## src/rtl/cu_cache_request_arbiter_if.sv

```systemverilog
// Shared request types and the source/cache request bus of the CU cache request arbiter.
// Ports (bus): request_in, request_ready_out, request_out, grant_id_out; slave = arbiter, master = sources/cache.
package cu_cache_request_arbiter_pkg;

    typedef struct packed {
        logic        valid;
        logic [31:0] address;
        logic [31:0] data;
    } CacheRequest;

    typedef struct packed {
        logic full;
        logic empty;
        logic prog_full;
        logic prog_empty;
    } FIFOStateSignalsOutput;

endpackage

interface cu_cache_request_arbiter_if #(
    parameter int NUM_REQUESTORS = 4
);
    import cu_cache_request_arbiter_pkg::*;

    localparam int ID_W = $clog2(NUM_REQUESTORS);

    CacheRequest [NUM_REQUESTORS-1:0] request_in;
    logic [NUM_REQUESTORS-1:0]        request_ready_out;
    CacheRequest                      request_out;
    logic [ID_W-1:0]                  grant_id_out;

    modport slave (
        input  request_in,
        output request_ready_out,
        output request_out,
        output grant_id_out
    );

    modport master (
        output request_in,
        input  request_ready_out,
        input  request_out,
        input  grant_id_out
    );

endinterface

```

## src/rtl/cu_cache_request_arbiter.sv

```systemverilog
// Round-robin arbiter: per-source skid buffers feed one registered request stream to the cache FIFO.
// Ports: ap_clk, areset (async, high), req_if (slave bus), fifo_request_signals_in (prog_full), done_out, stats_out.
// Optional macro ARBITER_GRANT_STATS_EN builds saturating per-source grant counters on stats_out.
module cu_cache_request_arbiter
    import cu_cache_request_arbiter_pkg::*;
#(
    parameter int NUM_REQUESTORS = 4,
    parameter int SKID_DEPTH     = 2
) (
    input  logic                           ap_clk,
    input  logic                           areset,
    cu_cache_request_arbiter_if.slave      req_if,
    input  FIFOStateSignalsOutput          fifo_request_signals_in,
    output logic                           done_out,
    output logic [NUM_REQUESTORS-1:0][31:0] stats_out
);

    localparam int ID_W  = $clog2(NUM_REQUESTORS);
    localparam int PTR_W = $clog2(SKID_DEPTH);
    localparam int OCC_W = PTR_W + 1;

    typedef enum logic [1:0] {
        S_IDLE,
        S_ISSUE,
        S_STALL
    } state_t;

    state_t state;
    state_t state_nxt;

    CacheRequest skid_mem [NUM_REQUESTORS][SKID_DEPTH];

    logic [NUM_REQUESTORS-1:0][PTR_W-1:0] wr_ptr;
    logic [NUM_REQUESTORS-1:0][PTR_W-1:0] rd_ptr;
    logic [NUM_REQUESTORS-1:0][OCC_W-1:0] occ;
    logic [NUM_REQUESTORS-1:0][OCC_W-1:0] occ_nxt;

    logic [NUM_REQUESTORS-1:0] push;
    logic [NUM_REQUESTORS-1:0] pop;
    logic [NUM_REQUESTORS-1:0] nonempty;
    logic [NUM_REQUESTORS-1:0] ready_q;
    logic [NUM_REQUESTORS-1:0] ready_nxt;

    logic [ID_W-1:0] last_grant;
    logic [ID_W-1:0] winner;
    logic            winner_found;
    logic            pop_en;
    logic            any_pending;
    logic            any_after;
    logic            prog_full;

    CacheRequest     head;
    CacheRequest     request_q;
    logic [ID_W-1:0] grant_q;

    logic unused_fifo_bits;

    assign prog_full = fifo_request_signals_in.prog_full;

    assign unused_fifo_bits = ^{fifo_request_signals_in.full,
                                fifo_request_signals_in.empty,
                                fifo_request_signals_in.prog_empty};

    assign req_if.request_ready_out = ready_q;
    assign req_if.request_out       = request_q;
    assign req_if.grant_id_out      = grant_q;

    function automatic logic [ID_W-1:0] rr_index(
        input logic [ID_W-1:0] base,
        input int              off
    );
        return ID_W'((int'(base) + off) % NUM_REQUESTORS);
    endfunction

    // Search begins one past the last winner so every source gets a turn.
    always_comb begin
        winner       = '0;
        winner_found = 1'b0;
        for (int k = 1; k <= NUM_REQUESTORS; k++) begin
            if (!winner_found && nonempty[rr_index(last_grant, k)]) begin
                winner       = rr_index(last_grant, k);
                winner_found = 1'b1;
            end
        end
    end

    always_comb begin
        push      = '0;
        pop       = '0;
        nonempty  = '0;
        occ_nxt   = occ;
        ready_nxt = '0;
        for (int i = 0; i < NUM_REQUESTORS; i++) begin
            nonempty[i] = (occ[i] != '0);
            push[i]     = req_if.request_in[i].valid & ready_q[i];
            pop[i]      = pop_en && (winner == ID_W'(i));
            occ_nxt[i]  = occ[i] + OCC_W'(push[i]) - OCC_W'(pop[i]);
            // One free slot left is only safe to advertise if it is being drained now.
            ready_nxt[i] = (occ[i] <= OCC_W'(SKID_DEPTH - 2)) ||
                           ((occ[i] == OCC_W'(SKID_DEPTH - 1)) && pop[i]);
        end
    end

    assign any_pending = |nonempty;

    always_comb begin
        any_after = 1'b0;
        for (int i = 0; i < NUM_REQUESTORS; i++) begin
            any_after = any_after | (occ_nxt[i] != '0);
        end
    end

    assign head = skid_mem[winner][rd_ptr[winner]];

    always_comb begin
        state_nxt = state;
        pop_en    = 1'b0;
        unique case (state)
            S_IDLE: begin
                if (any_pending) begin
                    state_nxt = prog_full ? S_STALL : S_ISSUE;
                end
            end
            S_ISSUE: begin
                pop_en = winner_found;
                if (prog_full) begin
                    state_nxt = S_STALL;
                end else if (!any_after) begin
                    state_nxt = S_IDLE;
                end
            end
            S_STALL: begin
                if (!prog_full) begin
                    state_nxt = any_pending ? S_ISSUE : S_IDLE;
                end
            end
            default: begin
                state_nxt = S_IDLE;
            end
        endcase
    end

    always_ff @(posedge ap_clk or posedge areset) begin
        if (areset) begin
            state      <= S_IDLE;
            wr_ptr     <= '0;
            rd_ptr     <= '0;
            occ        <= '0;
            ready_q    <= '0;
            last_grant <= ID_W'(NUM_REQUESTORS - 1);
            request_q  <= '0;
            grant_q    <= '0;
            done_out   <= 1'b1;
        end else begin
            state   <= state_nxt;
            occ     <= occ_nxt;
            ready_q <= ready_nxt;
            for (int i = 0; i < NUM_REQUESTORS; i++) begin
                if (push[i]) begin
                    wr_ptr[i] <= wr_ptr[i] + 1'b1;
                end
                if (pop[i]) begin
                    rd_ptr[i] <= rd_ptr[i] + 1'b1;
                end
            end
            if (pop_en) begin
                last_grant <= winner;
                request_q  <= head;
                grant_q    <= winner;
            end else begin
                request_q.valid <= 1'b0;
            end
            done_out <= ~any_pending & ~request_q.valid;
        end
    end

    // Storage needs no reset: pointers and occupancy define what is live.
    always_ff @(posedge ap_clk) begin
        for (int i = 0; i < NUM_REQUESTORS; i++) begin
            if (push[i]) begin
                skid_mem[i][wr_ptr[i]] <= req_if.request_in[i];
            end
        end
    end

`ifdef ARBITER_GRANT_STATS_EN
    logic [NUM_REQUESTORS-1:0][31:0] grant_cnt;

    always_ff @(posedge ap_clk or posedge areset) begin
        if (areset) begin
            grant_cnt <= '0;
        end else begin
            for (int i = 0; i < NUM_REQUESTORS; i++) begin
                if (pop[i] && (grant_cnt[i] != 32'hFFFF_FFFF)) begin
                    grant_cnt[i] <= grant_cnt[i] + 32'd1;
                end
            end
        end
    end

    assign stats_out = grant_cnt;
`else
    assign stats_out = '0;
`endif

endmodule

```

## src/flat_wrapper.sv

```systemverilog
// flat-port wrapper written by rule: the top's interface ports become plain ports
module cu_cache_request_arbiter_flat import cu_cache_request_arbiter_pkg::*;
#(
    parameter int NUM_REQUESTORS = 4,
    parameter int SKID_DEPTH     = 2
)
  (ap_clk, areset, fifo_request_signals_in, done_out, stats_out, req_if_request_in, req_if_request_ready_out, req_if_request_out, req_if_grant_id_out);
  cu_cache_request_arbiter_if #(.NUM_REQUESTORS(NUM_REQUESTORS)) req_if_i ();
  input  logic ap_clk;
  input  logic areset;
  input  FIFOStateSignalsOutput fifo_request_signals_in;
  output logic done_out;
  output logic [NUM_REQUESTORS-1:0][31:0] stats_out;
  input wire logic [$bits(req_if_i.request_in)-1:0] req_if_request_in;
  output wire logic [$bits(req_if_i.request_ready_out)-1:0] req_if_request_ready_out;
  output wire logic [$bits(req_if_i.request_out)-1:0] req_if_request_out;
  output wire logic [$bits(req_if_i.grant_id_out)-1:0] req_if_grant_id_out;
  assign req_if_i.request_in = req_if_request_in;
  assign req_if_request_ready_out = req_if_i.request_ready_out;
  assign req_if_request_out = req_if_i.request_out;
  assign req_if_grant_id_out = req_if_i.grant_id_out;
  cu_cache_request_arbiter #(.NUM_REQUESTORS(NUM_REQUESTORS), .SKID_DEPTH(SKID_DEPTH)) u_core (.ap_clk(ap_clk), .areset(areset), .req_if(req_if_i), .fifo_request_signals_in(fifo_request_signals_in), .done_out(done_out), .stats_out(stats_out));
endmodule
```

## config.mk

```make
export PLATFORM = asap7
export DESIGN_NAME = cu_cache_request_arbiter_flat
export DESIGN_NICKNAME = d
export VERILOG_FILES = /design/src/rtl/cu_cache_request_arbiter_if.sv /design/src/rtl/cu_cache_request_arbiter.sv /design/src/flat_wrapper.sv
export SDC_FILE = /design/constraint.sdc
export NUM_CORES = 1
export LEC_CHECK = 0
export BUFFER_PORTS_ARGS = -buffer_cell BUFx2_ASAP7_75t_R
export CAP_MARGIN = 15
export CORE_ASPECT_RATIO = 1.2
export CORE_UTILIZATION = 60
export CORNER = TC
export CTS_CLUSTER_SIZE = 24
export DETAILED_ROUTE_END_ITERATION = 16
export PLACE_DENSITY = 0.84
export SLEW_MARGIN = 15
export SYNTH_ARGS = -nofsm -noshare
export SYNTH_HDL_FRONTEND = slang
export SYNTH_SLANG_ARGS = --single-unit
```

## constraint.sdc

```tcl
# times in ps, capacitances in fF
create_clock -name ap_clk -period 860 [get_ports ap_clk]
set_input_delay 0 -clock ap_clk [delete_from_list [all_inputs] [get_ports ap_clk]]
set_output_delay 0 -clock ap_clk [all_outputs]
set_load 0.5 [all_outputs]
```

== Yosys cells after proc, flatten, opt, wreduce, memory -nomap -nowiden ==
Memories as Yosys holds them, arrays and structs flattened.
Cells that the tools add are included.
W data, S select, Z words.

* Input bits: 266
* Memories: 1
* Flip-flop bits (word level): 92
* Logic and storage cells: 166
* RAM bits: 520

{| class="wikitable"
|+ Memories
! memory !! words !! width !! read ports !! clocked after memory_dff !! wr ports !! line !! text
|-
| u_core.skid_mem || 4 || 130 || 1 || 0 || 4 || cu_cache_request_arbiter.sv:31 || <nowiki>CacheRequest skid_mem [NUM_REQUESTORS][SKID_DEPTH];</nowiki>
|}

* Reductions and logical operators: 34
* $add $sub $neg: 20
* Multiplexer cells: 46
* Order comparisons: 18
* Bitwise logic cells: 15
* Equality and inequality tests: 12

{| class="wikitable"
|+ Operator list
! operator !! number
|-
| $mux W130 || 4
|-
| $mux W65 || 7
|-
| $demux W65 S1 || 4
|-
| $mux W2 || 9
|-
| $mux W1 || 16
|-
| $reduce_bool A2 Y1 || 8
|-
| $logic_and A1 B1 Y1 || 15
|-
| $lt A2 B3 Y1 const B || 5
|-
| $eq A2 B1 Y1 const B || 6
|-
| $bmux W1 S2 || 5
|-
| $ge A2 B2 Y1 const B || 5
|-
| $not A1 Y2 || 5
|-
| $add A1 B1 Y1 const B || 8
|-
| $add A2 B1 Y2 || 4
|-
| $le A2 B1 Y1 const B || 4
|-
| $lt A2 B1 Y1 const B || 4
|-
| $sub A2 B1 Y2 || 4
|-
| $eq A2 B2 Y1 const B || 3
|-
| $pmux W2 S3 || 1
|-
| $and A1 B1 Y1 || 5
|-
| $add A2 B1 Y2 const B || 2
|-
| $add A2 B2 Y2 const B || 2
|-
| $logic_not A2 Y1 || 2
|-
| $logic_or A1 B1 Y1 || 4
|-
| 8 further kinds || 13
|}

== Longest topological paths before layout ==
Gate-level depths: netlist of the first run.

* Depth in word-level cells: 23
* Depth in mapped cells: 11
* Mapped depth without buffers: 8

== Least setup slack after synthesis of the first run ==
No wires, ideal clock.

* Kind: register to register
* Start point: register u_core.occ[6] (netlist name)
* End point: register u_core.request_q, in the netlist u_core.req_if.request_out[32]
* Cell stages (with the launch flop): 11
* Data arrival time: 384.5 ps
* Setup time: 8.5 ps
* Setup slack: 467.0 ps
* Required time: 851.5 ps
* Cell sequence: DFFASRHQNx1 AND2x2 MAJx2 AOI211x1 BUFx3 BUFx2 BUFx2 OA211x2 OR3x1 OA211x2 AO21x1

* Word-level cells in the longest chain between the ends: 19
* Elaborated cells between the ends (all ways): 31
* Those cells by class: 22 x mux; 1 x bitwise; 7 x reduce/logical; 1 x memory

{| class="wikitable"
|+ RTL lines
! what !! line !! text
|-
| from (decl) || cu_cache_request_arbiter.sv:35 || <nowiki>logic [NUM_REQUESTORS-1:0][OCC_W-1:0] occ;</nowiki>
|-
| from (signal assigned) || cu_cache_request_arbiter.sv:156 || <nowiki>occ <= occ_nxt;</nowiki>
|-
| $reduce_bool A2 Y1 * || cu_cache_request_arbiter.sv:94 || <nowiki>nonempty[i] = (occ[i] != '0);</nowiki>
|-
| $bmux W1 S2 || cu_cache_request_arbiter.sv:80 || <nowiki>if (!winner_found && nonempty[rr_index(last_grant, k)]) begin</nowiki>
|-
| $mux W1 (not written as such) || cu_cache_request_arbiter.sv:80 ||
|-
| $mux W1 || cu_cache_request_arbiter.sv:80 ||
|-
| $logic_not A1 Y1 || cu_cache_request_arbiter.sv:80 ||
|-
| $logic_and A1 B1 Y1 || cu_cache_request_arbiter.sv:80 ||
|-
| $mux W1 || cu_cache_request_arbiter.sv:80 ||
|-
| $logic_not A1 Y1 || cu_cache_request_arbiter.sv:80 ||
|-
| $logic_and A1 B1 Y1 || cu_cache_request_arbiter.sv:80 ||
|-
| $mux W1 || cu_cache_request_arbiter.sv:80 ||
|-
| $logic_not A1 Y1 || cu_cache_request_arbiter.sv:80 ||
|-
| $logic_and A1 B1 Y1 || cu_cache_request_arbiter.sv:80 ||
|-
| $mux W2 || cu_cache_request_arbiter.sv:80 ||
|-
| $bmux W1 S2 || cu_cache_request_arbiter.sv:113 || <nowiki>assign head = skid_mem[winner][rd_ptr[winner]];</nowiki>
|-
| $mux W1 (not written as such) || cu_cache_request_arbiter.sv:113 ||
|-
| $not A1 Y2 (not written as such) || cu_cache_request_arbiter.sv:113 ||
|-
| $mux W65 (not written as such) (3 in a row) || cu_cache_request_arbiter.sv:113 ||
|-
| to (decl) || cu_cache_request_arbiter.sv:53 || <nowiki>CacheRequest request_q;</nowiki>
|}

Mark *: on every way between the ends. The rest lies on a longest branch, timed or not. The select of a mux whose other input is x is not followed.
A chain may end at the register's enable or synchronous reset.

== Worst setup path in the final report of the first run ==
* Start point: register u_core.occ[4] (netlist name)
* End point: register u_core.request_q, in the netlist u_core.req_if.request_out[59]

Same word-level chain as after synthesis.

==> metrics.txt, run 1 <==
Initial Util=0.604; commonest non-fill, non-tap cell in the layout=BUFx2; TritonCTS clock tree=done; maxcap violations=0; complex-gate fraction of the synthesized area=0.242; Pins Over Slew Limit=0; max_slew headroom=0.0984; post-synth cell types=36; simple logic cell fraction of the synthesized area=0.195; Die ar.=785 sq um; clock buffer depth=3; first-pass GRT wire length=16,100 microns; drt pass-1 iters=5; worst-path fanout max=50; post-synthesis adder-cell area fraction=0.000323; Site Rows=105; Reg-to-Reg Start=u_core.occ[4]; PortBufs=334; FMAX=1590 MHz; commonest cells after routing, fill and taps aside=1,961 x BUFx2, 648 x AO21x1, 520 x DFFHQNx1; Lkg Pwr=446 nW; Setup TNS Final=0 ps; final hold slack=-52.2 ps; XOR/XNOR Fraction of Synth Area=0.00632; synthesized instance count=3,172; post-route ant nets=0; largest net degree at the start of global routing=approximately 210; failing checks=negative hold slack; post-synth top area share=0.373; Clock Pin Slew Worst Setup and Hold Paths=22 ps; grt ovf=0; pwr dens=10,900 mW/mm^2; post-CTS resize count=0; ant diodes=0; min cycle time layout=630 ps; synthesized flop and latch total=about 600; Vias per Instance=7.58; final net count=5,323; # DRC=0; Hold Crit Class=in -> reg; DR WL M3=7450 microns; CP Data Required Time=952 ps; hold path depth=4; Hold Startpoint=req_if_request_in[185]; Ports=about 470; # setup viols final=0; Worst R2R End=u_core.req_if.request_out[59]; clock skew=11.8 ps; Overall Global Routing Usage=0.159; register area share after synthesis=0.459; dpl hpwl=5530 microns; Setup crit start kind=flip-flop; crit end category=flip-flop; Vias=40,100; mean area per synthesized cell=between 0.1 and 0.15 sq um; crit share post-route=0.732; Area Overhead vs Synth=37.2%; CTS sink count=612; Netlist Area Pre-Place=406 sq um; M2 Wirelength=between 3000 and 4000 microns; WS Path Type=reg -> reg; Area contributors post-synth=DFFHQNx1 37%, AO21x1 14%, NOR2x1 11%, DFFASRHQNx1 8.6%, OA211x2 7.5%; proportion of layout cells with a drive suffix above 1=0.476; vias in the first global route=30,300; Worst-Skew Late Latency=107 ps; Die Wd=25.8 microns; M4 wire length=~2300 microns; most area-hungry cell type in the Yosys netlist=DFFHQNx1; largest family of logic cells by synthesized area=compound AO/OA/AOI/OAI gates; status=finished with violations; gpl congestion=between 0.5 and 0.6; FF-to-FF path depth=10; CP arrival=a little over 700 ps; Final Hold Fails=61; Hold Path Sink=u_core.skid_mem[2][55]; Synthesis Warnings=1; maximum VDD drop=approximately 5.5 mV; RSZ-0062 raised after global routing=false; Max H-tree Level=1; Starting DRT DRC Count=1,225; Die Y=a little over 30 microns; WL/cell=2.75 microns; clock root buffer=BUFx8; Slew @ Worst Pin=289 ps; R2R setup slack=230 ps; core region area=672 sq um; TritonCTS buffer count=31; Routed WL=between 10,000 and 15,000 microns
-- worst max path at each step --
| stage | from | to | slack, ps | depth (start not counted) |
|---|---|---|---|---|
| after floorplan | u_core.occ[6] | u_core.req_if.request_out[32] | 467 | 10 |
| after global placement | u_core.occ[4] | u_core.req_if.request_out[54] | 267 | 10 |
| after detailed placement | u_core.occ[4] | u_core.req_if.request_out[54] | 265 | 10 |
| after CTS | u_core.occ[4] | u_core.req_if.request_out[63] | 256 | 10 |
| after global routing | u_core.occ[4] | u_core.req_if.request_out[0] | 233 | 10 |
| final | u_core.occ[4] | u_core.req_if.request_out[59] | 230 | 10 |
-- synth_stat cells, drive strengths merged --
cell type,n
OR4,6
DFFASRHQN,92
DFFHQN,520
AND4,9
OA211,262
OA33,1
XOR2,7
INV,282
OR3,67
OA21,3
TIELO,1
OA31,1
AO221,1
AOI221,1
AO211,3
AO32,1
AND3,15
NOR2,517
BUF,359
TIEHI,1
XNOR2,9
AO21,649
OAI21,72
NAND2,205
AOI21,5
MAJ,1
OR5,2
AOI211,2
OR2,70
AND2,7
NAND3,1
-- kinds of logic after synthesis --
logic type,count (synthesis)
AOI/OAI and AO/OA,1001
adders and majority gates,1
other,2
buffers and inverters,641
and+or+nand+nor,899
DFF,612
xor gates and xnor gates,16
-- critical path: stages (launching register included) --
cell	delay, ps
DFFASRHQNx1	96
AND4x2	46
OA33x2	54
NAND2x2	17
BUFx3	65
AOI21x1	29
AO21x2	102
BUFx3	74
OR3x1	42
OA211x2	38
AO21x1	25
-- area by class of cell --
type / instances / area (sq um)
sequential: 612 / 187
timing repair buffer: 1993 / 149
clock buffer: 55 / 13.2
tie: 220 / 9.62
multi-input combinational: 1917 / 180
clock inverter: 2 / 0.190
fill: 1980 / 115
tap: 210 / 6.12
inverter: 282 / 12.4
-- power by group --
group	switching, W	internal (W)
sequential	0.000357	0.00161
combinational	0.00174	0.00176
clock	0.000300	0.000316
-- through the flow --
step / total power, W / setup slack, ps / std cells / util / area, sq um
2_1_floorplan: 0.00452 / 467 / 3390 / - / 416
3_3_place_gp: 0.00477 / 267 / 3604 / 0.629 / 423
3_5_place_dp: 0.00481 / 265 / 3606 / 0.629 / 423
4_1_cts: 0.00555 / 256 / 4399 / 0.729 / 490
5_1_grt: 0.00619 / 233 / 5291 / 0.829 / 557
6_report: 0.00609 / 230 / 5291 / 0.829 / 557
-- state kept, by name, summed over array words and instances, names as in the netlist --
name                             flops
u_core.req_if.request_ready_out      4
u_core.req_if.request_out           65
u_core.rd_ptr                        4
u_core.state                         2
u_core.req_if.grant_id_out           2
u_core.done_out                      1
u_core.last_grant                    2
u_core.occ                           8
u_core.wr_ptr                        4
u_core.skid_mem                    520
-- per-layer routing --
layer  up-vias  track usage  part of all wire
M6          10            0           0.00034
M1       13800            -                 -
M3        5095        0.349              0.51
M5          16       0.0423             0.080
M4        1033       0.0410              0.16
M7           -            0            0.0012
M2       20100        0.337              0.25
-- what timing repair did --
| action | CTS | global route |
|---|---|---|
| setup buffers | 0 | 0 |
| hold buffers | 736 | 884 |
| endpoints found under the hold margin | 570 | 404 |
(Power assumes the default switching activity.)
==> inputs of run 2 (changes only) <==
- CORE_UTILIZATION: 60 -> 52
- PLACE_DENSITY: 0.84 -> 0.78
- clock period: 860 -> 520 ps (I/O delays scaled with it)
==> run 2 against run 1 <==
  * The flow finishes with violations (max-slew violations, negative setup slack)
  * Sequential share of layout area down 0.052 points
  * Die area grew 14%
  * Clock-buffer cell count stayed put
  * First-iteration DRC count decreased by 23%
  * Non-clock buffer count decreased by 34
==> metrics.txt, run 2 (same netlist as run 1, synthesis figures left out) <==
TritonCTS clock tree=done; pwr dens=17,800 mW/mm^2; Lkg Pwr=446 nW; Vias=37,900; FF-to-FF path depth=9; commonest non-fill, non-tap cell in the layout=BUFx2; CP Data Required Time=between 600 and 700 ps; Max H-tree Level=2; WS Path Type=reg -> reg; Worst path max stage delay=120 ps; Final Hold Fails=0; PortBufs=~330; Setup crit end=u_core.req_if.request_out[48]; core region area=slightly below 800 sq um; Die ar.=~900 sq um; post-route setup slack=-43.8 ps; WP buf/inv=2; area of the multi-input gates=180 sq um; Routed WL=13,000 microns; Slew @ Worst Pin=~370 ps; grt ovf=0; Setup crit start kind=flip-flop; # setup viols final=17; status=finished with violations; gpl congestion=0.551; # DRC=0; min cycle time layout=564 ps; largest net degree at the start of global routing=121; clock skew=8.99 ps; worst-path fanout max=120; R2R setup slack=-44 ps; Site Rows=approximately 110; Die Wd=27.5 microns; Vias per Instance=about 7.1; Area Overhead vs Synth=37.4%; final net count=approximately 5,300; clock root buffer=BUFx8; fillers=2,952; crit end category=flip-flop; Ports=466; CP cell instances=NAND2x1 -> AOI221x1 -> AOI211x1 -> BUFx3 -> BUFx24 -> OA211x2 -> AO21x1 -> OA211x2 -> AO21x1; crit share post-route=1.08; Die Y=roughly 33 microns; commonest cells after routing, fill and taps aside=1,910 x BUFx2, 648 x AO21x1, 520 x DFFHQNx1; CP arrival=646 ps; ant diodes=0; Pins Over Slew Limit=72; total area of sequential cells=187 sq um; CTS sink count=612; Hold Crit Class=in -> reg; first-pass GRT wire length=roughly 16,000 microns; Clock Pin Slew Worst Setup and Hold Paths=roughly 18 ps; stages on the worst setup path=9; Overall Global Routing Usage=0.138; FMAX=1770 MHz; dpl hpwl=roughly 6000 microns; proportion of layout cells with a drive suffix above 1=0.473; Starting DRT DRC Count=949; TritonCTS buffer count=34; CP max stage cell=OA211x2; launch point of the worst path=u_core.occ[2]; max reg flops=520; max_slew headroom=-0.161; maxcap violations=0; Worst R2R End=u_core.req_if.request_out[48]; drt pass-1 iters=6; Initial Util=0.523; post-CTS resize count=0; vias in the first global route=29,800; pre-CTS WS=just over 70 ps; Reg-to-Reg Start=u_core.occ[2]; post-route core utilization=0.719; failing checks=max-slew violations, negative setup slack; clock buffer depth=3; maximum VDD drop=9.13 mV; post-route ant nets=0; crit-path leading delay family=compound AO/OA/AOI/OAI gates; Worst-Skew Late Latency=94 ps; WL/cell=~2.4 microns
[run 2: cell count changes in the layout (fill, tap and decap cells not counted), sizes merged]
cell     previous run  this run
BUF              2048      2014
INV               284       288
CKINVDC             0         1
[run 2: area by class of cell]
type / count / area share
clock buffer: 55 / 0.0256
timing repair buffer: 1959 / 0.261
multi-input combinational: 1917 / 0.323
tie: 220 / 0.0172
inverter: 282 / 0.0222
clock inverter: 7 / 0.00154
sequential: 612 / 0.334
tap: 283 / 0.0148
[run 2: metal layers]
layer / vias to the layer above / global-route usage / share of wire / wire length (microns)
M1: 13800 / - / - / -
M4: 685 / 0.0303 / 0.14 / 1790
M5: 14 / 0.0364 / 0.054 / 700
M3: 3833 / 0.299 / 0.52 / 6710
M7: - / 0 / 0.000077 / 1
M2: 19600 / 0.303 / 0.29 / 3760
M6: 8 / 0 / 0.00015 / 2
[run 2: what timing repair did]
action / 4_1_cts / 5_1_grt
hold endpoints to repair: 576 / 352
setup buffers: 0 / 0
hold buffers: 756 / 814
[run 2: worst min-delay path by stage]
stage / from / endpoint / slack, ps / depth (start not counted)
2_1_floorplan: req_if_request_in[59] / u_core.skid_mem[0][124] / 8 / 1
3_3_place_gp: req_if_request_in[160] / u_core.skid_mem[2][95] / 26 / 2
3_5_place_dp: req_if_request_in[222] / u_core.skid_mem[3][92] / 26 / 2
4_1_cts: req_if_request_in[2] / u_core.skid_mem[0][2] / -75 / 2
5_1_grt: req_if_request_in[128] / u_core.skid_mem[1][128] / -1 / 6
6_report: req_if_request_in[246] / u_core.skid_mem[3][116] / 4 / 6
[run 2: power by group]
group	switching, W	leakage, nW	internal (W)	total, W
Combinational	0.00273	288	0.00287	0.00560
Clock	0.000510	22.8	0.000580	0.00109
Sequential	0.000555	135	0.00267	0.00323
Total	0.00380	446	0.00612	0.00992
[run 2: through the flow]
stage / hold WS, ps / std cells / total power [W] / instance area (sq um) / setup TNS, ps
detailed placement: 26.5 / 3703 / 0.00800 / 428 / 0
global route: -1.01 / 5335 / 0.0101 / 558 / -56.4
finish: 3.63 / 5335 / 0.00992 / 558 / -468
floorplan: 8.20 / 3390 / 0.00747 / 416 / 0
CTS: -75.2 / 4521 / 0.00932 / 499 / 0
global placement: 26.2 / 3703 / 0.00796 / 428 / 0
[run 2: tightest hold or removal path: stages]
cell    delay (ps)
BUFx2           16
BUFx2           18
BUFx2           18
BUFx2           17
BUFx2           18
AO21x1          20
==> inputs of run 3 (changes only) <==
- PLACE_DENSITY: 0.78 -> 0.9
==> run 3 against run 2 <==
  * The flow finishes with violations (negative hold slack, max-slew violations)
  * First-iteration DRC count up 23%
  * Wire length is 20% higher
  * Non-clock buffer count up 132
  * Sequential share of layout area is 0.47 points lower
  * Hold slack got worse by 54 ps
  * Combinational power grew 4.6%
  * Die area is the same
  * Flip-flop and latch count unchanged
  * Critical path depth is 1 lower
  * Clock power down 6%
  * Critical path type unchanged
  * Critical endpoint is now u_core.req_if.request_out[46]
  * Largest cell class unchanged
==> metrics.txt, run 3 (same netlist as run 1, synthesis figures left out) <==
status=finished with violations; failing checks=negative hold slack, max-slew violations; Starting DRT DRC Count=~1,200; max_slew headroom=-0.202; WP buf/inv=1; first-pass GRT wire length=17,200 microns; CP cell instances=AND4x2 -> OA33x2 -> NAND2x2 -> BUFx10 -> OA211x2 -> OR3x1 -> OA211x2 -> AO21x1; Worst R2R End=u_core.req_if.request_out[46]; grt ovf=0; Clock Pin Slew Worst Setup and Hold Paths=20 ps; fillers=about 2,400; commonest cells after routing, fill and taps aside=2,014 x BUFx2, 648 x AO21x1, 520 x DFFHQNx1; drt pass-1 iters=7; # DRC=0; Die ar.=897 sq um; Sw Ratio=0.400; WS Path Type=reg -> reg; Reg-to-Reg Start=u_core.occ[5]; Slew @ Worst Pin=385 ps; Final Hold Fails=50; Die Y=roughly 33 microns; M2 usage=0.305; # setup viols final=0; proportion of layout cells with a drive suffix above 1=0.486; Worst path max stage delay=92 ps; Overall Global Routing Usage=0.149; hold path depth=4; FF-to-FF path depth=8; crit share post-route=0.995; min cycle time layout=517 ps; Comb power frac=0.577; clock root buffer=BUFx8; CP Data Required Time=around 610 ps; Routed WL=15,500 microns; Final Cell Area=566 sq um; M4 Use GR=0.0351; FMAX=1930 MHz; total area of sequential cells=187 sq um; post-route core utilization=0.729; TritonCTS buffer count=31; clock buffer depth=3; Pins Over Slew Limit=35; post-route ant nets=0; Most common cell on crit path=OA211x2; area of the multi-input gates=~180 sq um; commonest non-fill, non-tap cell in the layout=BUFx2; Initial Util=0.523; Vias=41,100; gpl congestion=~0.57; Die Wd=27.5 microns; largest net degree at the start of global routing=between 70 and 80; worst-path fanout max=76; Hold Crit Class=in -> reg; sw power=0.00407 W; final hold slack=-50.3 ps; CP arrival=between 600 and 700 ps; WL/cell=2.85 microns; placed instance area=roughly 430 sq um; crit end category=flip-flop; max reg flops=520; maximum VDD drop=about 9 mV; vias in the first global route=31,700; Worst-Skew Late Latency=111 ps; TritonCTS clock tree=done; Lkg Pwr=455 nW; Area Overhead vs Synth=39.4%; CP max stage cell=OA211x2; sequential share of power=0.321; Hold Path Sink=u_core.skid_mem[1][91]; ant diodes=0; hold_buf cts=between 700 and 800; pwr dens=18,000 mW/mm^2; M3 Usage GRT=0.326; Max H-tree Level=1; Setup crit start kind=flip-flop; R2R setup slack=approximately 2.7 ps; CTS sink count=roughly 610; total internal power=0.00610 W; maxcap violations=0; post-CTS resize count=0; Clk network pwr share=0.102; global route hottest layer=M3; core region area=776 sq um; Site Rows=113; Ports=466; Setup Buffers After CTS=0; dpl hpwl=about 6300 microns; Hold Startpoint=req_if_request_in[91]; final net count=around 5,400; crit-path leading delay family=compound AO/OA/AOI/OAI gates; PortBufs=roughly 330; Vias per Instance=between 7 and 8; clock skew=17.9 ps; Tot Pwr=~0.01 W
-- run 3: changes by cell type in the layout (fill, tap and decap cells not counted), moves of 2 or more --
cell / previous run / this run
BUFx10: 7 / 10
BUFx16f: 32 / 28
BUFx2: 1910 / 2014
BUFx3: 27 / 58
BUFx4f: 3 / 7
BUFx8: 8 / 3
INVx3: 5 / 3
-- run 3: layout make-up --
cell class / instances / area share
flip-flops and latches: 612 / 0.329
well taps: 283 / 0.0146
clock buffers: 54 / 0.0232
tie cells: 220 / 0.0170
repair buffers: 2091 / 0.275
multi-input cells: 1917 / 0.318
inverters: 282 / 0.0218
clock inverters: 3 / 0.000438
-- run 3: worst max-delay path by stage --
stage | endpoint | start | slack (ps) | depth (start not counted)
2_1_floorplan | u_core.req_if.request_out[43] | u_core.occ[6] | 127 | 10
3_3_place_gp | u_core.req_if.request_out[23] | u_core.occ[5] | 78 | 9
3_5_place_dp | u_core.req_if.request_out[41] | u_core.occ[2] | 74 | 10
4_1_cts | u_core.req_if.request_out[61] | u_core.occ[2] | 62 | 10
5_1_grt | u_core.req_if.request_out[45] | u_core.occ[5] | -4 | 8
6_report | u_core.req_if.request_out[46] | u_core.occ[5] | 3 | 8
-- run 3: power groups by stage --
stage	sequential (W)	combinational, W	clock, W
finish	0.00327	0.00586	0.00103
floorplan	0.00318	0.00430	0
CTS	0.00318	0.00510	0.000997
global route	0.00328	0.00599	0.00105
global placement	0.00322	0.00475	0
detailed placement	0.00323	0.00481	0
-- run 3: layer usage --
layer	routed length [microns]	vias up
M7	19	-
M6	3	14
M5	1410	18
M4	2320	1175
M3	8000	5050
M2	3780	20800
M1	-	14000
-- run 3: worst min-delay path, cell delays in order --
cell and delay [ps]:
BUFx2 15, BUFx2 18, BUFx2 19, AO21x1 21
-- run 3: per-stage QoR --
stage | TNS (ps) | setup WS (ps) | std cells
detailed placement | 0 | 74.2 | 3734
global placement | 0 | 78.1 | 3734
finish | 0 | 2.75 | 5462
CTS | 0 | 61.9 | 4551
global route | -7.47 | -3.66 | 5462
floorplan | 0 | 127 | 3390
